### src/rtl/wb_write_arbiter_pkg.sv
// Shared constants and helpers for the write-back port arbiter.
package wb_write_arbiter_pkg;

    localparam int unsigned ADDRESS_LEN = 32;
    localparam int unsigned REG_IDX_W   = 4;
    localparam int unsigned REG_COUNT   = 16;

    // One-hot decode of a register index, used to build pending_mask.
    function automatic logic [REG_COUNT-1:0] reg_onehot(input logic [REG_IDX_W-1:0] r);
        return REG_COUNT'(1) << r;
    endfunction

endpackage

### src/rtl/wb_write_arbiter_if.sv
// Bus bundle for wb_write_arbiter.
//   slave  : arbiter side (consumes pipeline/side requests, drives register-file write)
//   master : environment side (pipeline, side writer, register file, hazard unit)
interface wb_write_arbiter_if
    import wb_write_arbiter_pkg::*;
#(
    parameter int unsigned DATA_W     = ADDRESS_LEN,
    parameter int unsigned FIFO_DEPTH = 4
);
    localparam int unsigned CNT_W = $clog2(FIFO_DEPTH) + 1;

    logic                  pipe_wb_en;
    logic [REG_IDX_W-1:0]  pipe_dest;
    logic [DATA_W-1:0]     pipe_value;
    logic                  side_valid;
    logic                  side_ready;
    logic [REG_IDX_W-1:0]  side_dest;
    logic [DATA_W-1:0]     side_value;
    logic                  rf_wr_en;
    logic [REG_IDX_W-1:0]  rf_dest;
    logic [DATA_W-1:0]     rf_value;
    logic                  stall_req;
    logic [REG_COUNT-1:0]  pending_mask;
    logic [CNT_W-1:0]      fifo_count;

    modport slave (
        input  pipe_wb_en, pipe_dest, pipe_value,
        input  side_valid, side_dest, side_value,
        output side_ready,
        output rf_wr_en, rf_dest, rf_value,
        output stall_req, pending_mask, fifo_count
    );

    modport master (
        output pipe_wb_en, pipe_dest, pipe_value,
        output side_valid, side_dest, side_value,
        input  side_ready,
        input  rf_wr_en, rf_dest, rf_value,
        input  stall_req, pending_mask, fifo_count
    );

endinterface

### src/rtl/wb_side_fifo.sv
// Synchronous FIFO holding buffered side writes as {dest, value}.
// Ports: clk, rst (async active-low), push/push_dest/push_value, pop,
//        head_dest/head_value, full, empty, count, entry_valid, entry_dests.
module wb_side_fifo
    import wb_write_arbiter_pkg::*;
#(
    parameter int unsigned DATA_W = ADDRESS_LEN,
    parameter int unsigned DEPTH  = 4
) (
    input  logic                          clk,
    input  logic                          rst,
    input  logic                          push,
    input  logic [REG_IDX_W-1:0]          push_dest,
    input  logic [DATA_W-1:0]             push_value,
    input  logic                          pop,
    output logic [REG_IDX_W-1:0]          head_dest,
    output logic [DATA_W-1:0]             head_value,
    output logic                          full,
    output logic                          empty,
    output logic [$clog2(DEPTH):0]        count,
    output logic [DEPTH-1:0]              entry_valid,
    output logic [DEPTH*REG_IDX_W-1:0]    entry_dests
);
    localparam int unsigned PTR_W   = $clog2(DEPTH);
    localparam int unsigned CNT_W   = PTR_W + 1;
    localparam int unsigned ENTRY_W = REG_IDX_W + DATA_W;

    logic [ENTRY_W-1:0] mem [DEPTH];
    // Pointers carry one extra wrap bit so full and empty are distinguishable.
    logic [CNT_W-1:0]   wr_ptr;
    logic [CNT_W-1:0]   rd_ptr;

    assign count = wr_ptr - rd_ptr;
    assign empty = (wr_ptr == rd_ptr);
    assign full  = (count == CNT_W'(DEPTH));

    assign {head_dest, head_value} = mem[rd_ptr[PTR_W-1:0]];

    // Pointer update.
    always_ff @(posedge clk or negedge rst) begin
        if (!rst) begin
            wr_ptr <= '0;
            rd_ptr <= '0;
        end else begin
            if (push) wr_ptr <= wr_ptr + CNT_W'(1);
            if (pop)  rd_ptr <= rd_ptr + CNT_W'(1);
        end
    end

    // Storage; contents are qualified by the pointers, so no reset needed.
    always_ff @(posedge clk) begin
        if (push) mem[wr_ptr[PTR_W-1:0]] <= {push_dest, push_value};
    end

    // Slot i is valid when its distance from the head is below the occupancy.
    for (genvar i = 0; i < DEPTH; i++) begin : g_entry
        logic [PTR_W-1:0] offset;
        assign offset         = PTR_W'(i) - rd_ptr[PTR_W-1:0];
        assign entry_valid[i] = (CNT_W'(offset) < count);
        assign entry_dests[i*REG_IDX_W +: REG_IDX_W] = mem[i][ENTRY_W-1 -: REG_IDX_W];
    end

endmodule

### src/rtl/wb_write_arbiter.sv
// Arbitrates the single register-file write port between the pipeline
// write-back path (priority) and a FIFO-buffered side writer, forcing a
// one-cycle stall when side writes starve.
// Ports: clk, rst (async active-low), bus (wb_write_arbiter_if.slave).
module wb_write_arbiter
    import wb_write_arbiter_pkg::*;
#(
    parameter int unsigned DATA_W     = ADDRESS_LEN,
    parameter int unsigned FIFO_DEPTH = 4,
    parameter int unsigned STARVE_MAX = 4
) (
    input  logic              clk,
    input  logic              rst,
    wb_write_arbiter_if.slave bus
);
    localparam int unsigned CNT_W    = $clog2(FIFO_DEPTH) + 1;
    localparam int unsigned STARVE_W = $clog2(STARVE_MAX + 1);

    logic                            push;
    logic                            pop;
    logic [REG_IDX_W-1:0]            head_dest;
    logic [DATA_W-1:0]               head_value;
    logic                            full;
    logic                            empty;
    logic [CNT_W-1:0]                count;
    logic [FIFO_DEPTH-1:0]           entry_valid;
    logic [FIFO_DEPTH*REG_IDX_W-1:0] entry_dests;

    logic [STARVE_W-1:0]             starve_cnt;
    logic                            stall;
    logic                            grant_pipe;
    logic                            grant_side;
    logic [REG_COUNT-1:0]            mask;

    logic                            rf_wr_en;
    logic [REG_IDX_W-1:0]            rf_dest;
    logic [DATA_W-1:0]               rf_value;

    wb_side_fifo #(
        .DATA_W (DATA_W),
        .DEPTH  (FIFO_DEPTH)
    ) u_fifo (
        .clk         (clk),
        .rst         (rst),
        .push        (push),
        .push_dest   (bus.side_dest),
        .push_value  (bus.side_value),
        .pop         (pop),
        .head_dest   (head_dest),
        .head_value  (head_value),
        .full        (full),
        .empty       (empty),
        .count       (count),
        .entry_valid (entry_valid),
        .entry_dests (entry_dests)
    );

    // Grant decision; the head is granted only from registered FIFO state,
    // so a write accepted this cycle can never bypass to the port.
    assign stall      = (starve_cnt == STARVE_W'(STARVE_MAX)) && !empty;
    assign grant_pipe = !stall && bus.pipe_wb_en;
    assign grant_side = stall || (!bus.pipe_wb_en && !empty);
    assign pop        = grant_side;
    assign push       = bus.side_valid && !full;

    // OR-decode of destinations of all live entries.
    always_comb begin
        mask = '0;
        for (int i = 0; i < int'(FIFO_DEPTH); i++) begin
            if (entry_valid[i]) mask = mask | reg_onehot(entry_dests[i*REG_IDX_W +: REG_IDX_W]);
        end
    end

    // Output register and starvation counter.
    always_ff @(posedge clk or negedge rst) begin
        if (!rst) begin
            rf_wr_en   <= 1'b0;
            rf_dest    <= '0;
            rf_value   <= '0;
            starve_cnt <= '0;
        end else begin
            rf_wr_en <= grant_side || grant_pipe;
            if (grant_side) begin
                rf_dest  <= head_dest;
                rf_value <= head_value;
            end else if (grant_pipe) begin
                rf_dest  <= bus.pipe_dest;
                rf_value <= bus.pipe_value;
            end

            if (pop || empty) begin
                starve_cnt <= '0;
            end else if (grant_pipe && (starve_cnt != STARVE_W'(STARVE_MAX))) begin
                starve_cnt <= starve_cnt + STARVE_W'(1);
            end
        end
    end

    assign bus.side_ready   = !full;
    assign bus.stall_req    = stall;
    assign bus.pending_mask = mask;
    assign bus.fifo_count   = count;
    assign bus.rf_wr_en     = rf_wr_en;
    assign bus.rf_dest      = rf_dest;
    assign bus.rf_value     = rf_value;

endmodule

### src/flat_wrapper.sv
// flat-port wrapper written by rule: the top's interface ports become plain ports
module wb_write_arbiter_flat import wb_write_arbiter_pkg::*;
#(
    parameter int unsigned DATA_W     = ADDRESS_LEN,
    parameter int unsigned FIFO_DEPTH = 4,
    parameter int unsigned STARVE_MAX = 4
)
  (clk, rst, bus_pipe_wb_en, bus_pipe_dest, bus_pipe_value, bus_side_valid, bus_side_dest, bus_side_value, bus_side_ready, bus_rf_wr_en, bus_rf_dest, bus_rf_value, bus_stall_req, bus_pending_mask, bus_fifo_count);
  wb_write_arbiter_if #(.DATA_W(DATA_W), .FIFO_DEPTH(FIFO_DEPTH)) bus_i ();
  input  logic clk;
  input  logic rst;
  input wire logic [$bits(bus_i.pipe_wb_en)-1:0] bus_pipe_wb_en;
  input wire logic [$bits(bus_i.pipe_dest)-1:0] bus_pipe_dest;
  input wire logic [$bits(bus_i.pipe_value)-1:0] bus_pipe_value;
  input wire logic [$bits(bus_i.side_valid)-1:0] bus_side_valid;
  input wire logic [$bits(bus_i.side_dest)-1:0] bus_side_dest;
  input wire logic [$bits(bus_i.side_value)-1:0] bus_side_value;
  output wire logic [$bits(bus_i.side_ready)-1:0] bus_side_ready;
  output wire logic [$bits(bus_i.rf_wr_en)-1:0] bus_rf_wr_en;
  output wire logic [$bits(bus_i.rf_dest)-1:0] bus_rf_dest;
  output wire logic [$bits(bus_i.rf_value)-1:0] bus_rf_value;
  output wire logic [$bits(bus_i.stall_req)-1:0] bus_stall_req;
  output wire logic [$bits(bus_i.pending_mask)-1:0] bus_pending_mask;
  output wire logic [$bits(bus_i.fifo_count)-1:0] bus_fifo_count;
  assign bus_i.pipe_wb_en = bus_pipe_wb_en;
  assign bus_i.pipe_dest = bus_pipe_dest;
  assign bus_i.pipe_value = bus_pipe_value;
  assign bus_i.side_valid = bus_side_valid;
  assign bus_i.side_dest = bus_side_dest;
  assign bus_i.side_value = bus_side_value;
  assign bus_side_ready = bus_i.side_ready;
  assign bus_rf_wr_en = bus_i.rf_wr_en;
  assign bus_rf_dest = bus_i.rf_dest;
  assign bus_rf_value = bus_i.rf_value;
  assign bus_stall_req = bus_i.stall_req;
  assign bus_pending_mask = bus_i.pending_mask;
  assign bus_fifo_count = bus_i.fifo_count;
  wb_write_arbiter #(.DATA_W(DATA_W), .FIFO_DEPTH(FIFO_DEPTH), .STARVE_MAX(STARVE_MAX)) u_core (.clk(clk), .rst(rst), .bus(bus_i));
endmodule
### config.mk
export PLATFORM = asap7
export DESIGN_NAME = wb_write_arbiter_flat
export DESIGN_NICKNAME = d
export VERILOG_FILES = /design/src/rtl/wb_write_arbiter_pkg.sv /design/src/rtl/wb_write_arbiter_if.sv /design/src/rtl/wb_side_fifo.sv /design/src/rtl/wb_write_arbiter.sv /design/src/flat_wrapper.sv
export SDC_FILE = /design/constraint.sdc
export NUM_CORES = 1
export LEC_CHECK = 0
export ABC_CLOCK_PERIOD_IN_PS = 373
export BUFFER_PORTS_ARGS = -buffer_cell BUFx2_ASAP7_75t_R
export CORE_UTILIZATION = 59
export CORNER = BC
export CTS_CLUSTER_DIAMETER = 10
export DETAILED_ROUTE_END_ITERATION = 12
export PLACE_DENSITY = 0.82
export SLEW_MARGIN = 20
export SYNTH_ARGS = -nofsm -noshare
export SYNTH_HDL_FRONTEND = slang
export SYNTH_SLANG_ARGS = --single-unit
### constraint.sdc
# times in ps, capacitances in fF
create_clock -name clk -period 373 [get_ports clk]
set_clock_uncertainty 5 [all_clocks]
set_input_delay 18.65 -clock clk [delete_from_list [all_inputs] [get_ports clk]]
set_output_delay 18.65 -clock clk [all_outputs]
set_load 5 [all_outputs]
==> results of run 1 <==
metrics by stage:
stage / hold WS [ps] / util (%) / std cells / setup slack (ps)
after global placement: 33.5 / 64.5 / 1288 / 26.2
after floorplan: -3.25 / - / 1115 / 5.85
final: 1.75 / 75.8 / 1588 / 9.53
after global routing: 0.974 / 75.8 / 1588 / 0.863
after detailed placement: 33.4 / 64.5 / 1288 / 15.2
after CTS: 1.81 / 75.6 / 1584 / 5.66
report_power, final:
part / internal [mW] / switching (mW) / total (mW)
Combinational: 1.65 / 1.70 / 3.36
Sequential: 1.46 / 0.321 / 1.78
Clock: 0.379 / 0.314 / 0.694
sequential cells by signal (all words and copies together), names as in the netlist:
| name | flops |
|---|---|
| u_core.bus.rf_wr_en | 1 |
| u_core.u_fifo.rd_ptr | 3 |
| u_core.bus.rf_dest | 4 |
| u_core.u_fifo.wr_ptr | 3 |
| u_core.u_fifo.mem | 144 |
| u_core.bus.rf_value | 32 |
| u_core.starve_cnt | 3 |
synthesized netlist by cell type (all sizes together), types with 2 or more instances:
cell	instances	area (um^2)
NAND2	149	13.0
DFFHQN	144	42.0
OA21	113	11.5
INV	93	4.16
BUF	89	7.54
AO21	84	7.35
AND3	56	4.90
NOR2	52	4.67
OA211	51	5.95
DFFASRHQN	46	17.4
AO221	36	5.25
OR2	35	3.06
OAI21	32	3.73
AND2	30	2.62
AND4	16	1.63
OR4	16	1.63
XNOR2	6	0.977
OR3	5	0.452
AND5	4	0.467
XOR2	4	0.642
AOI22	2	0.292
FA	2	0.408
path summary, 6_finish.rpt:
kind	startpoint	end	slack [ps]
hold reg to reg	u_core.u_fifo.mem[2][13]	u_core.u_fifo.mem[2][13]	39
min in group clk	bus_side_value[13]	u_core.u_fifo.mem[2][13]	3
setup reg to reg	u_core.u_fifo.rd_ptr[0]	u_core.bus.rf_value[0]	14
hold / removal	rst	u_core.starve_cnt[2]	2
setup / recovery	u_core.u_fifo.rd_ptr[0]	bus_pending_mask[5]	10
max in group asynchronous	rst	u_core.bus.rf_dest[0]	299
layer usage:
metal	up-vias	track usage, %
M6	0	0
M1	4369	-
M4	97	2.66
M2	6048	29.3
M3	793	27.6
M7	-	0
M5	2	2.73
tightest hold or removal path, stage by stage:
cell   delay, ps
BUFx2         10
BUFx2         11
BUFx2         11
BUFx2         34
logic make-up after synthesis:
kind of cell	after synthesis	share of synthesized area, %
and+or+nand+nor	363	23.1
buffers and inverters	182	8.33
xor gates and xnor gates	10	1.15
DFF	190	42.3
AOI/OAI and AO/OA	322	24.7
other	1	0.0312
adders and majority gates	2	0.291
area by class of cell:
cell class | instances | share of cell area, %
Clock buffer | 23 | 2.71
Clock inverter | 9 | 0.942
Inverter | 93 | 2.36
Multi-Input combinational cell | 699 | 39.4
Sequential cell | 190 | 33.7
Tap cell | 112 | 1.85
Tie cell | 46 | 1.14
Timing Repair Buffer | 416 | 17.9
layout by cell type (no fill, tap or decap), types with 3 or more instances in the layout:
cell type and n:
INVx1 91, AND4x1 16, TIEHIx1 46, DFFASRHQNx1 46
AO221x1 36, NOR2x1 50, AND2x2 30, NAND2x1 149
OAI21x1 32, BUFx6f 8, OA21x2 113, CKINVDCx6p67 3
OR4x1 16, BUFx2 395, AND5x1 4, AO21x1 81
OA211x2 51, DFFHQNx1 144, BUFx10 17, AND3x1 56
OR2x2 35, OR3x1 4, BUFx24 3, XOR2x2 4
XNOR2x2 5, BUFx3 12, AO21x2 4
repair_timing:
action / CTS / global route
hold endpoints to repair: 231 / 0
gates resized for setup: 1 / 2
pin swaps: 1 / 2
endpoints found under the setup margin: 16 / 16
cloned: 0 / 2
setup buffers: 3 / 2
hold buffers: 261 / 0
==> summary.md, run 1 <==
| Metric | Value |
|---|---|
| Status | `complete, no violations` |
| Clk root buf | `BUFx4` |
| Critical Path AT | `340 ps` |
| Number of port buffers | `133` |
| FF/Latch Area | `59.4 um^2` |
| Final max-slew violation count | `0` |
| CTS buffer count | `17` |
| M3 wire length | `1640 um` |
| Clk slew on worst S/H paths | `about 14 ps` |
| 1st-pass router iterations | `4` |
| Worst-Margin Slew | `between 150 and 200 ps` |
| Clock Path Buffers | `2` |
| Multi-input logic area | `around 70 um^2` |
| Fmax | `between 2 and 3 GHz` |
| Max VDD drop | `~0.015 V` |
| CTS tree | `built` |
| Largest fanout on the critical path | `8` |
| Cell Area, Placed | `150 um^2` |
| Rows | `56` |
| Final Cell Area | `176 um^2` |
| Max-Cap Viols | `0` |
| WL/cell | `2.02 um` |
| Highest-delay cell along the critical path | `FAx1` |
| M4 wire len | `372 um` |
| Fill count | `1,076` |
| Ys Warns | `1` |
| CP bufs+invs | `4` |
| Critical path's top delay family | `compound AO/OA/AOI/OAI gates` |
| Startpoint Class | `flop` |
| Gpl congestion | `about 0.60` |
| Setup TNS | `0 ps` |
| Overall power | `5.83 mW` |
| Layout area overhead | `25.7%` |
| DR vias/cell | `7.12` |
| DPL Wire Length | `1790 um` |
| PwrDens | `33,100 mW/mm^2` |
| Post-synth top flop | `DFFHQNx1` |
| Worst-Skew Late Latency | `63 ps` |
| Ant diodes | `0` |
| Worst Reg-to-Reg Cells | `12` |
| Critical Path Stages | `10` |
| Clock sinks | `190` |
| Die Width | `17.4 um` |
| Cell variety after synth | `36` |
| Critical path class | `flop to output pin` |
| GRT Total Usage | `12.8%` |
| Most frequent CP cell | `BUFx3` |
| Die Height | `17.4 um` |
| Mean Syn Cell Area | `0.131 um^2` |
| Vias in the first global route | `around 11k` |
| RSZ-0062 raised after global routing | `no` |
| Max-slew headroom | `43.6%` |
| Overflow left after global routing | `0` |
| M2 WL | `around 1100 um` |
| Period utilisation layout | `97.4%` |
| Uppermost layer routed | `M6` |
| Final Hold Fails | `0` |
| Top Ports | `134` |
| Worst path cell trace | `INVx1, NAND2x1, FAx1, BUFx3, BUFx3, AOI22x1, OA222x2, OA211x2, OR4x1, BUFx2` |
| Setup violators final | `0` |
| Asr flop ratio synth | `around a quarter` |
| Post-synthesis register bit count | `190` |
| Antenna Nets Post-Route | `0` |
| Synth Instances | `1,070` |
| Post-Route WL | `3200 um` |
| # nets final | `1,541` |
| Critical Path RT | `349 ps` |
| Seq/Total Area, Yosys | `a little over two fifths` |
| Die Footprint | `304 um^2` |
| Fraction of layout cells with a size suffix above 1 | `47.3%` |
| Remaining DRCs | `0` |
| First-pass GRT wire length | `5130 um` |
| Fin crit period | `363 ps` |
| Max incr delay on CP | `between 40 and 50 ps` |
| Initial DRC count | `240` |
| Initial Util | `60.3%` |
| H-tree depth | `4` |
| Pleak | `around 100 nW` |
| Largest net degree at the start of global routing | `116` |
| Vias | `11.3k` |
| Placeable Area | `233 um^2` |
| Crit end category | `output pin` |
| Post-Syn Area | `140 um^2` |
| Hold crit path type | `input pin to asynchronous set/reset pin` |
Power figures use the tool's default switching activity.
==> inputs of run 2 (changes only) <==
- ABC_CLOCK_PERIOD_IN_PS: 373 -> 420
- CORE_UTILIZATION: 59 -> 63
- PLACE_DENSITY: 0.82 -> 0.87
- clock period: 373 -> 420 ps (I/O delays scaled with it)
==> run 2 against run 1 <==
  * Final cell count down 1.0%
  * Setup slack improved by 4.7 ps
  * Critical path depth down 1
  * Sequential share of layout area up 0.47 points
  * Largest power group unchanged
  * Count of clock-buffer cells in the layout is 1 lower
  * Via count increased by 0.68%
  * Highest routed layer is now M5
  * Clock power shrank 22%
  * Worst hold slack lost 0.57 ps
  * Largest cell class unchanged
  * Die area decreased by 5.6%
  * Wire length up 1.6%
  * Critical path type unchanged
  * Combinational power down 13%
  * Non-clock buffer count shrank 10
==> summary.md, run 2 (synthesized netlist as in run 1, its figures left out) <==
| Metric | Value |
|---|---|
| Final Hold Fails | `0` |
| Critical Path AT | `380 ps` |
| First-pass GRT wire length | `5170 um` |
| M3 wire length | `around 1700 um` |
| Final Cell Area | `174 um^2` |
| Post-route insts no fill | `~1.6k` |
| Clock sinks | `190` |
| Crit end category | `output pin` |
| Worst-Skew Late Latency | `64 ps` |
| DPL Wire Length | `1880 um` |
| Vias in the first global route | `roughly 11k` |
| Fmax | `approximately 2.5 GHz` |
| Hold_ws | `about 1.2 ps` |
| Critical path class | `flop to output pin` |
| Clock Path Buffers | `2` |
| Fin crit period | `406 ps` |
| Final worst setup slack | `14.2 ps` |
| H-tree depth | `4` |
| Post-Route WL | `3250 um` |
| Rows | `54` |
| Overall power | `5.06 mW` |
| Fill count | `972` |
| Remaining DRCs | `0` |
| Clk root buf | `BUFx4` |
| M2 WL | `1110 um` |
| DR vias/cell | `7.24` |
| Antenna Nets Post-Route | `0` |
| Initial DRC count | `283` |
| Worst slack, placed | `53.7 ps` |
| M4 wire len | `392 um` |
| Status | `complete, no violations` |
| Fraction of layout cells with a size suffix above 1 | `between 40% and 50%` |
| Gpl congestion | `0.593` |
| CTS tree | `built` |
| Max VDD drop | `0.0123 V` |
| Commonest cells after routing, fill and taps aside | `393 x BUFx2, 149 x NAND2x1, 144 x DFFHQNx1` |
| Initial Util | `64.8%` |
| RSZ-0062 raised after global routing | `no` |
| Cell Area, Placed | `150 um^2` |
| Largest net degree at the start of global routing | `116` |
| Startpoint Class | `flop` |
| Top Ports | `134` |
| Overflow left after global routing | `0` |
| Die Footprint | `287 um^2` |
| Core Util, Final | `80.4%` |
| Layout area overhead | `23.9%` |
| Die Width | `between 15 and 20 um` |
| Setup TNS | `0 ps` |
| Max-Cap Viols | `0` |
| DP Cell Count | `1,282` |
| Worst-Margin Slew | `between 100 and 150 ps` |
| Vias | `11.4k` |
| Die Height | `16.9 um` |
| Ant diodes | `0` |
| Hold crit path type | `input pin to flop` |
| Clk slew on worst S/H paths | `15 ps` |
| Number of port buffers | `133` |
| Critical Path RT | `394 ps` |
| WL/cell | `2.07 um` |
| Largest fanout on the critical path | `16` |
| Commonest non-fill, non-tap cell in the layout | `BUFx2` |
| GRT Total Usage | `13.7%` |
| Final max-slew violation count | `0` |
| Max reg flops | `144` |
| Period utilisation layout | `96.6%` |
| Max-slew headroom | `54.2%` |
| Pleak | `102 nW` |
| 1st-pass router iterations | `4` |
| Post-CTS sizing | `0` |
| PwrDens | `29,100 mW/mm^2` |
| Placeable Area | `about 220 um^2` |
| CTS buffer count | `17` |
| # nets final | `1,529` |
| Setup violators final | `0` |
run 2: cell types whose count changed in the layout (fill, tap and decap cells not counted), moves of 2 or more:
| cell | delta |
|---|---|
| BUFx4f | -2 |
| INVx3 | +2 |
| CKINVDCx5p33 | +2 |
| BUFx2 | -2 |
| BUFx24 | -3 |
| BUFx3 | -6 |
| BUFx6f | +2 |
| CKINVDCx6p67 | -2 |
run 2: power by group:
part           total (mW)  internal (mW)  switching [mW]
clock network       0.544          0.277           0.267
registers            1.60           1.30           0.298
logic                2.92           1.43            1.50
total                5.06           3.00            2.06
run 2: worst max-delay path, cell delays in order (launching register included):
cell	delay, ps
DFFASRHQNx1	60
NAND2x1	28
FAx1	50
BUFx3	21
NAND2x1	9
OA22x2	21
AO21x1	41
AND5x1	35
OR4x1	26
BUFx2	20
run 2: metal layers:
| metal | share of wire (%) | track usage [%] | vias to the layer above |
|---|---|---|---|
| M7 | 0 | 0 | - |
| M6 | 0 | 0 | 0 |
| M5 | 2.7 | 2.62 | 0 |
| M4 | 12 | 3.01 | 98 |
| M3 | 51 | 29.4 | 848 |
| M2 | 34 | 31.5 | 6103 |
| M1 | - | - | 4337 |
run 2: area by class of cell:
type	instances	area [um^2]	area share (%)
Tap cell	108	3.15	1.81
Sequential cell	190	59.4	34.2
Clock buffer	22	3.99	2.30
Clock inverter	10	1.57	0.905
Inverter	93	4.16	2.39
Tie cell	46	2.01	1.16
Multi-Input combinational cell	697	69.3	39.8
Timing Repair Buffer	406	30.4	17.5
run 2: what timing repair did:
item | CTS | global route
endpoints found under the hold margin | 229 | 0
setup endpoints to repair | 0 | 3
hold buffers | 257 | 0
setup buffers | 0 | 1
run 2: worst paths after layout:
path,from,to,slack [ps],depth (start not counted)
worst max register to register,u_core.u_fifo.wr_ptr[0],u_core.bus.rf_value[24],48,10
min in group asynchronous,rst,u_core.bus.rf_value[21],1,4
worst min register to register,u_core.u_fifo.mem[2][18],u_core.u_fifo.mem[2][18],39,2
worst max-delay path,u_core.u_fifo.wr_ptr[0],bus_pending_mask[8],14,9
max in group asynchronous,rst,u_core.starve_cnt[1],339,5
worst min-delay path,bus_pipe_value[26],u_core.bus.rf_value[26],1,5
==> inputs of run 3 (changes only) <==
- MAX_ROUTING_LAYER: default -> M5
==> run 3 against run 2 <==
  * The run now ends with max-slew violations, negative setup slack unresolved
  * Total power increased by 1.3%
  * Critical endpoint unchanged
  * Wire length rose by 0.55%
  * Utilization is 0.18 points higher
  * Setup slack got worse by 43 ps
  * First-iteration DRC count rose by 35%
==> summary.md, run 3 (synthesized netlist as in run 1, its figures left out) <==
| Metric | Value |
|---|---|
| Clock sinks | `190` |
| Overflow left after global routing | `0` |
| Crit end category | `output pin` |
| Final Cell Area | `174 um^2` |
| Final max-slew violation count | `47` |
| Hold crit path type | `input pin to flop` |
| 1st-pass router iterations | `4` |
| Largest net degree at the start of global routing | `116` |
| Max reg flops | `144` |
| Number of port buffers | `133` |
| DR vias/cell | `between 7 and 8` |
| Largest fanout on the critical path | `115` |
| Critical Path RT | `between 300 and 400 ps` |
| Fin crit period | `449 ps` |
| Fill count | `1,004` |
| Status | `complete, but fails checks` |
| Cell Area, Placed | `150 um^2` |
| WL/cell | `around 2.1 um` |
| Startpoint Class | `flop` |
| Critical path class | `flop to output pin` |
| Worst-Margin Slew | `~370 ps` |
| Commonest cells after routing, fill and taps aside | `394 x BUFx2, 149 x NAND2x1, 144 x DFFHQNx1` |
| Worst path cell trace | `BUFx6f, OA22x2, AO21x1, AND5x1, OR4x1, BUFx2` |
| First-pass GRT wire length | `~5200 um` |
| Antenna Nets Post-Route | `0` |
| Max-slew headroom | `-16.3%` |
| Post-CTS sizing | `0` |
| Critical path's top delay family | `compound AO/OA/AOI/OAI gates` |
| FF/Latch Area | `59.4 um^2` |
| Initial DRC count | `383` |
| Top Ports | `approximately 130` |
| Final worst setup slack | `-28.8 ps` |
| Setup violators final | `16` |
| DPL Wire Length | `1880 um` |
| Worst-Skew Late Latency | `64 ps` |
| Clk root buf | `BUFx4` |
| Fraction of layout cells with a size suffix above 1 | `46.9%` |
| Remaining DRCs | `0` |
| PwrDens | `29,400 mW/mm^2` |
| GRT Total Usage | `18.1%` |
| Die Height | `16.9 um` |
| RSZ-0062 raised after global routing | `no` |
| CP bufs+invs | `2` |
| Vias in the first global route | `10.5k` |
| Rows | `54` |
| Multi-input logic area | `69.3 um^2` |
| Pleak | `103 nW` |
| Gpl congestion | `0.680` |
| Placeable Area | `217 um^2` |
| CTS buffer count | `17` |
| Layout area overhead | `24.2%` |
| Failing checks | `max-slew violations, negative setup slack` |
| Critical Path AT | `423 ps` |
| Highest-delay cell along the critical path | `OA22x2` |
| Clock Path Buffers | `2` |
| Max-Cap Viols | `0` |
| Clk slew on worst S/H paths | `13 ps` |
| Initial Util | `about two thirds` |
| Vias | `11.4k` |
| Die Footprint | `between 200 and 300 um^2` |
| Setup TNS | `-320 ps` |
| # nets final | `1,531` |
| Max VDD drop | `0.0115 V` |
| CTS tree | `built` |
| Ant diodes | `0` |
| Die Width | `16.9 um` |
| Post-Route WL | `3270 um` |
| Commonest non-fill, non-tap cell in the layout | `BUFx2` |
| Final Hold Fails | `0` |
| Max incr delay on CP | `59 ps` |
| Period utilisation layout | `107%` |
| Fmax | `2.23 GHz` |
| H-tree depth | `4` |
[run 3: cell count changes in the layout (fill, tap and decap cells not counted), moves of 2 or more]
cell	delta
BUFx12	+2
CKINVDCx5p33	-2
INVx5	+3
INVx4	-3
[run 3: path summary, 6_finish.rpt]
path	startpoint	to	slack, ps	depth (start not counted)
min in group asynchronous	rst	u_core.bus.rf_value[14]	10	4
min	bus_pipe_value[12]	u_core.bus.rf_value[12]	3	5
min reg2reg	u_core.u_fifo.mem[2][23]	u_core.u_fifo.mem[2][23]	39	2
max reg2reg	u_core.u_fifo.wr_ptr[0]	u_core.bus.rf_value[15]	38	9
max	u_core.u_fifo.rd_ptr[1]	bus_pending_mask[8]	-29	6
max in group asynchronous	rst	u_core.bus.rf_value[15]	331	5
[run 3: what timing repair did]
item	in CTS	in global routing
endpoints found under the setup margin	0	3
hold buffers	258	1
setup buffers	0	2
hold endpoints to repair	230	1
[run 3: area by class of cell]
cell class	count	area share (%)
Clock buffer	24	2.62
Clock inverter	8	0.719
Inverter	93	2.38
Multi-Input combinational cell	697	39.7
Sequential cell	190	34.1
Tap cell	108	1.81
Tie cell	46	1.15
Timing Repair Buffer	408	17.5
[run 3: per-stage QoR]
| stage | utilization, % | cells | power [mW] | worst slack [ps] | hold slack [ps] |
|---|---|---|---|---|---|
| final | 80.5 | 1574 | 5.13 | -28.8 | 3.08 |
| after global routing | 80.5 | 1574 | 5.24 | 0.387 | 1.95 |
| after CTS | 80.4 | 1571 | 5.04 | 9.98 | 0.415 |
| after detailed placement | 69.1 | 1281 | 4.28 | 51.1 | 35.9 |
| after global placement | 69.1 | 1281 | 4.25 | 60.2 | 35.8 |
| after floorplan | - | 1115 | 3.99 | 43.0 | -0.903 |
[run 3: metal layers]
layer / up-vias / share of wire [%] / wire length [um] / track usage (%)
M7: - / 0 / 0 / -
M6: 0 / 0 / 0 / -
M5: 0 / 2.8 / 92 / 3.19
M4: 113 / 12 / 378 / 2.67
M3: 844 / 52 / 1690 / 29.7
M2: 6052 / 34 / 1110 / 32.0
M1: 4342 / - / - / -
[run 3: worst min-delay path: cells and delay by family]
| kind | cells | cell delay, ps |
|---|---|---|
| simple gates | 1 | 10 |
| compound gates | 1 | 15 |
| buf+inv | 3 | 36 |
[run 3: power breakdown]
group | internal (mW) | total [mW] | switching [mW] | leakage [nW]
sequential | 1.30 | 1.60 | 0.298 | 26.3
clock | 0.315 | 0.580 | 0.266 | 4.94
combinational | 1.45 | 2.95 | 1.50 | 71.4
total | 3.06 | 5.13 | 2.06 | 103
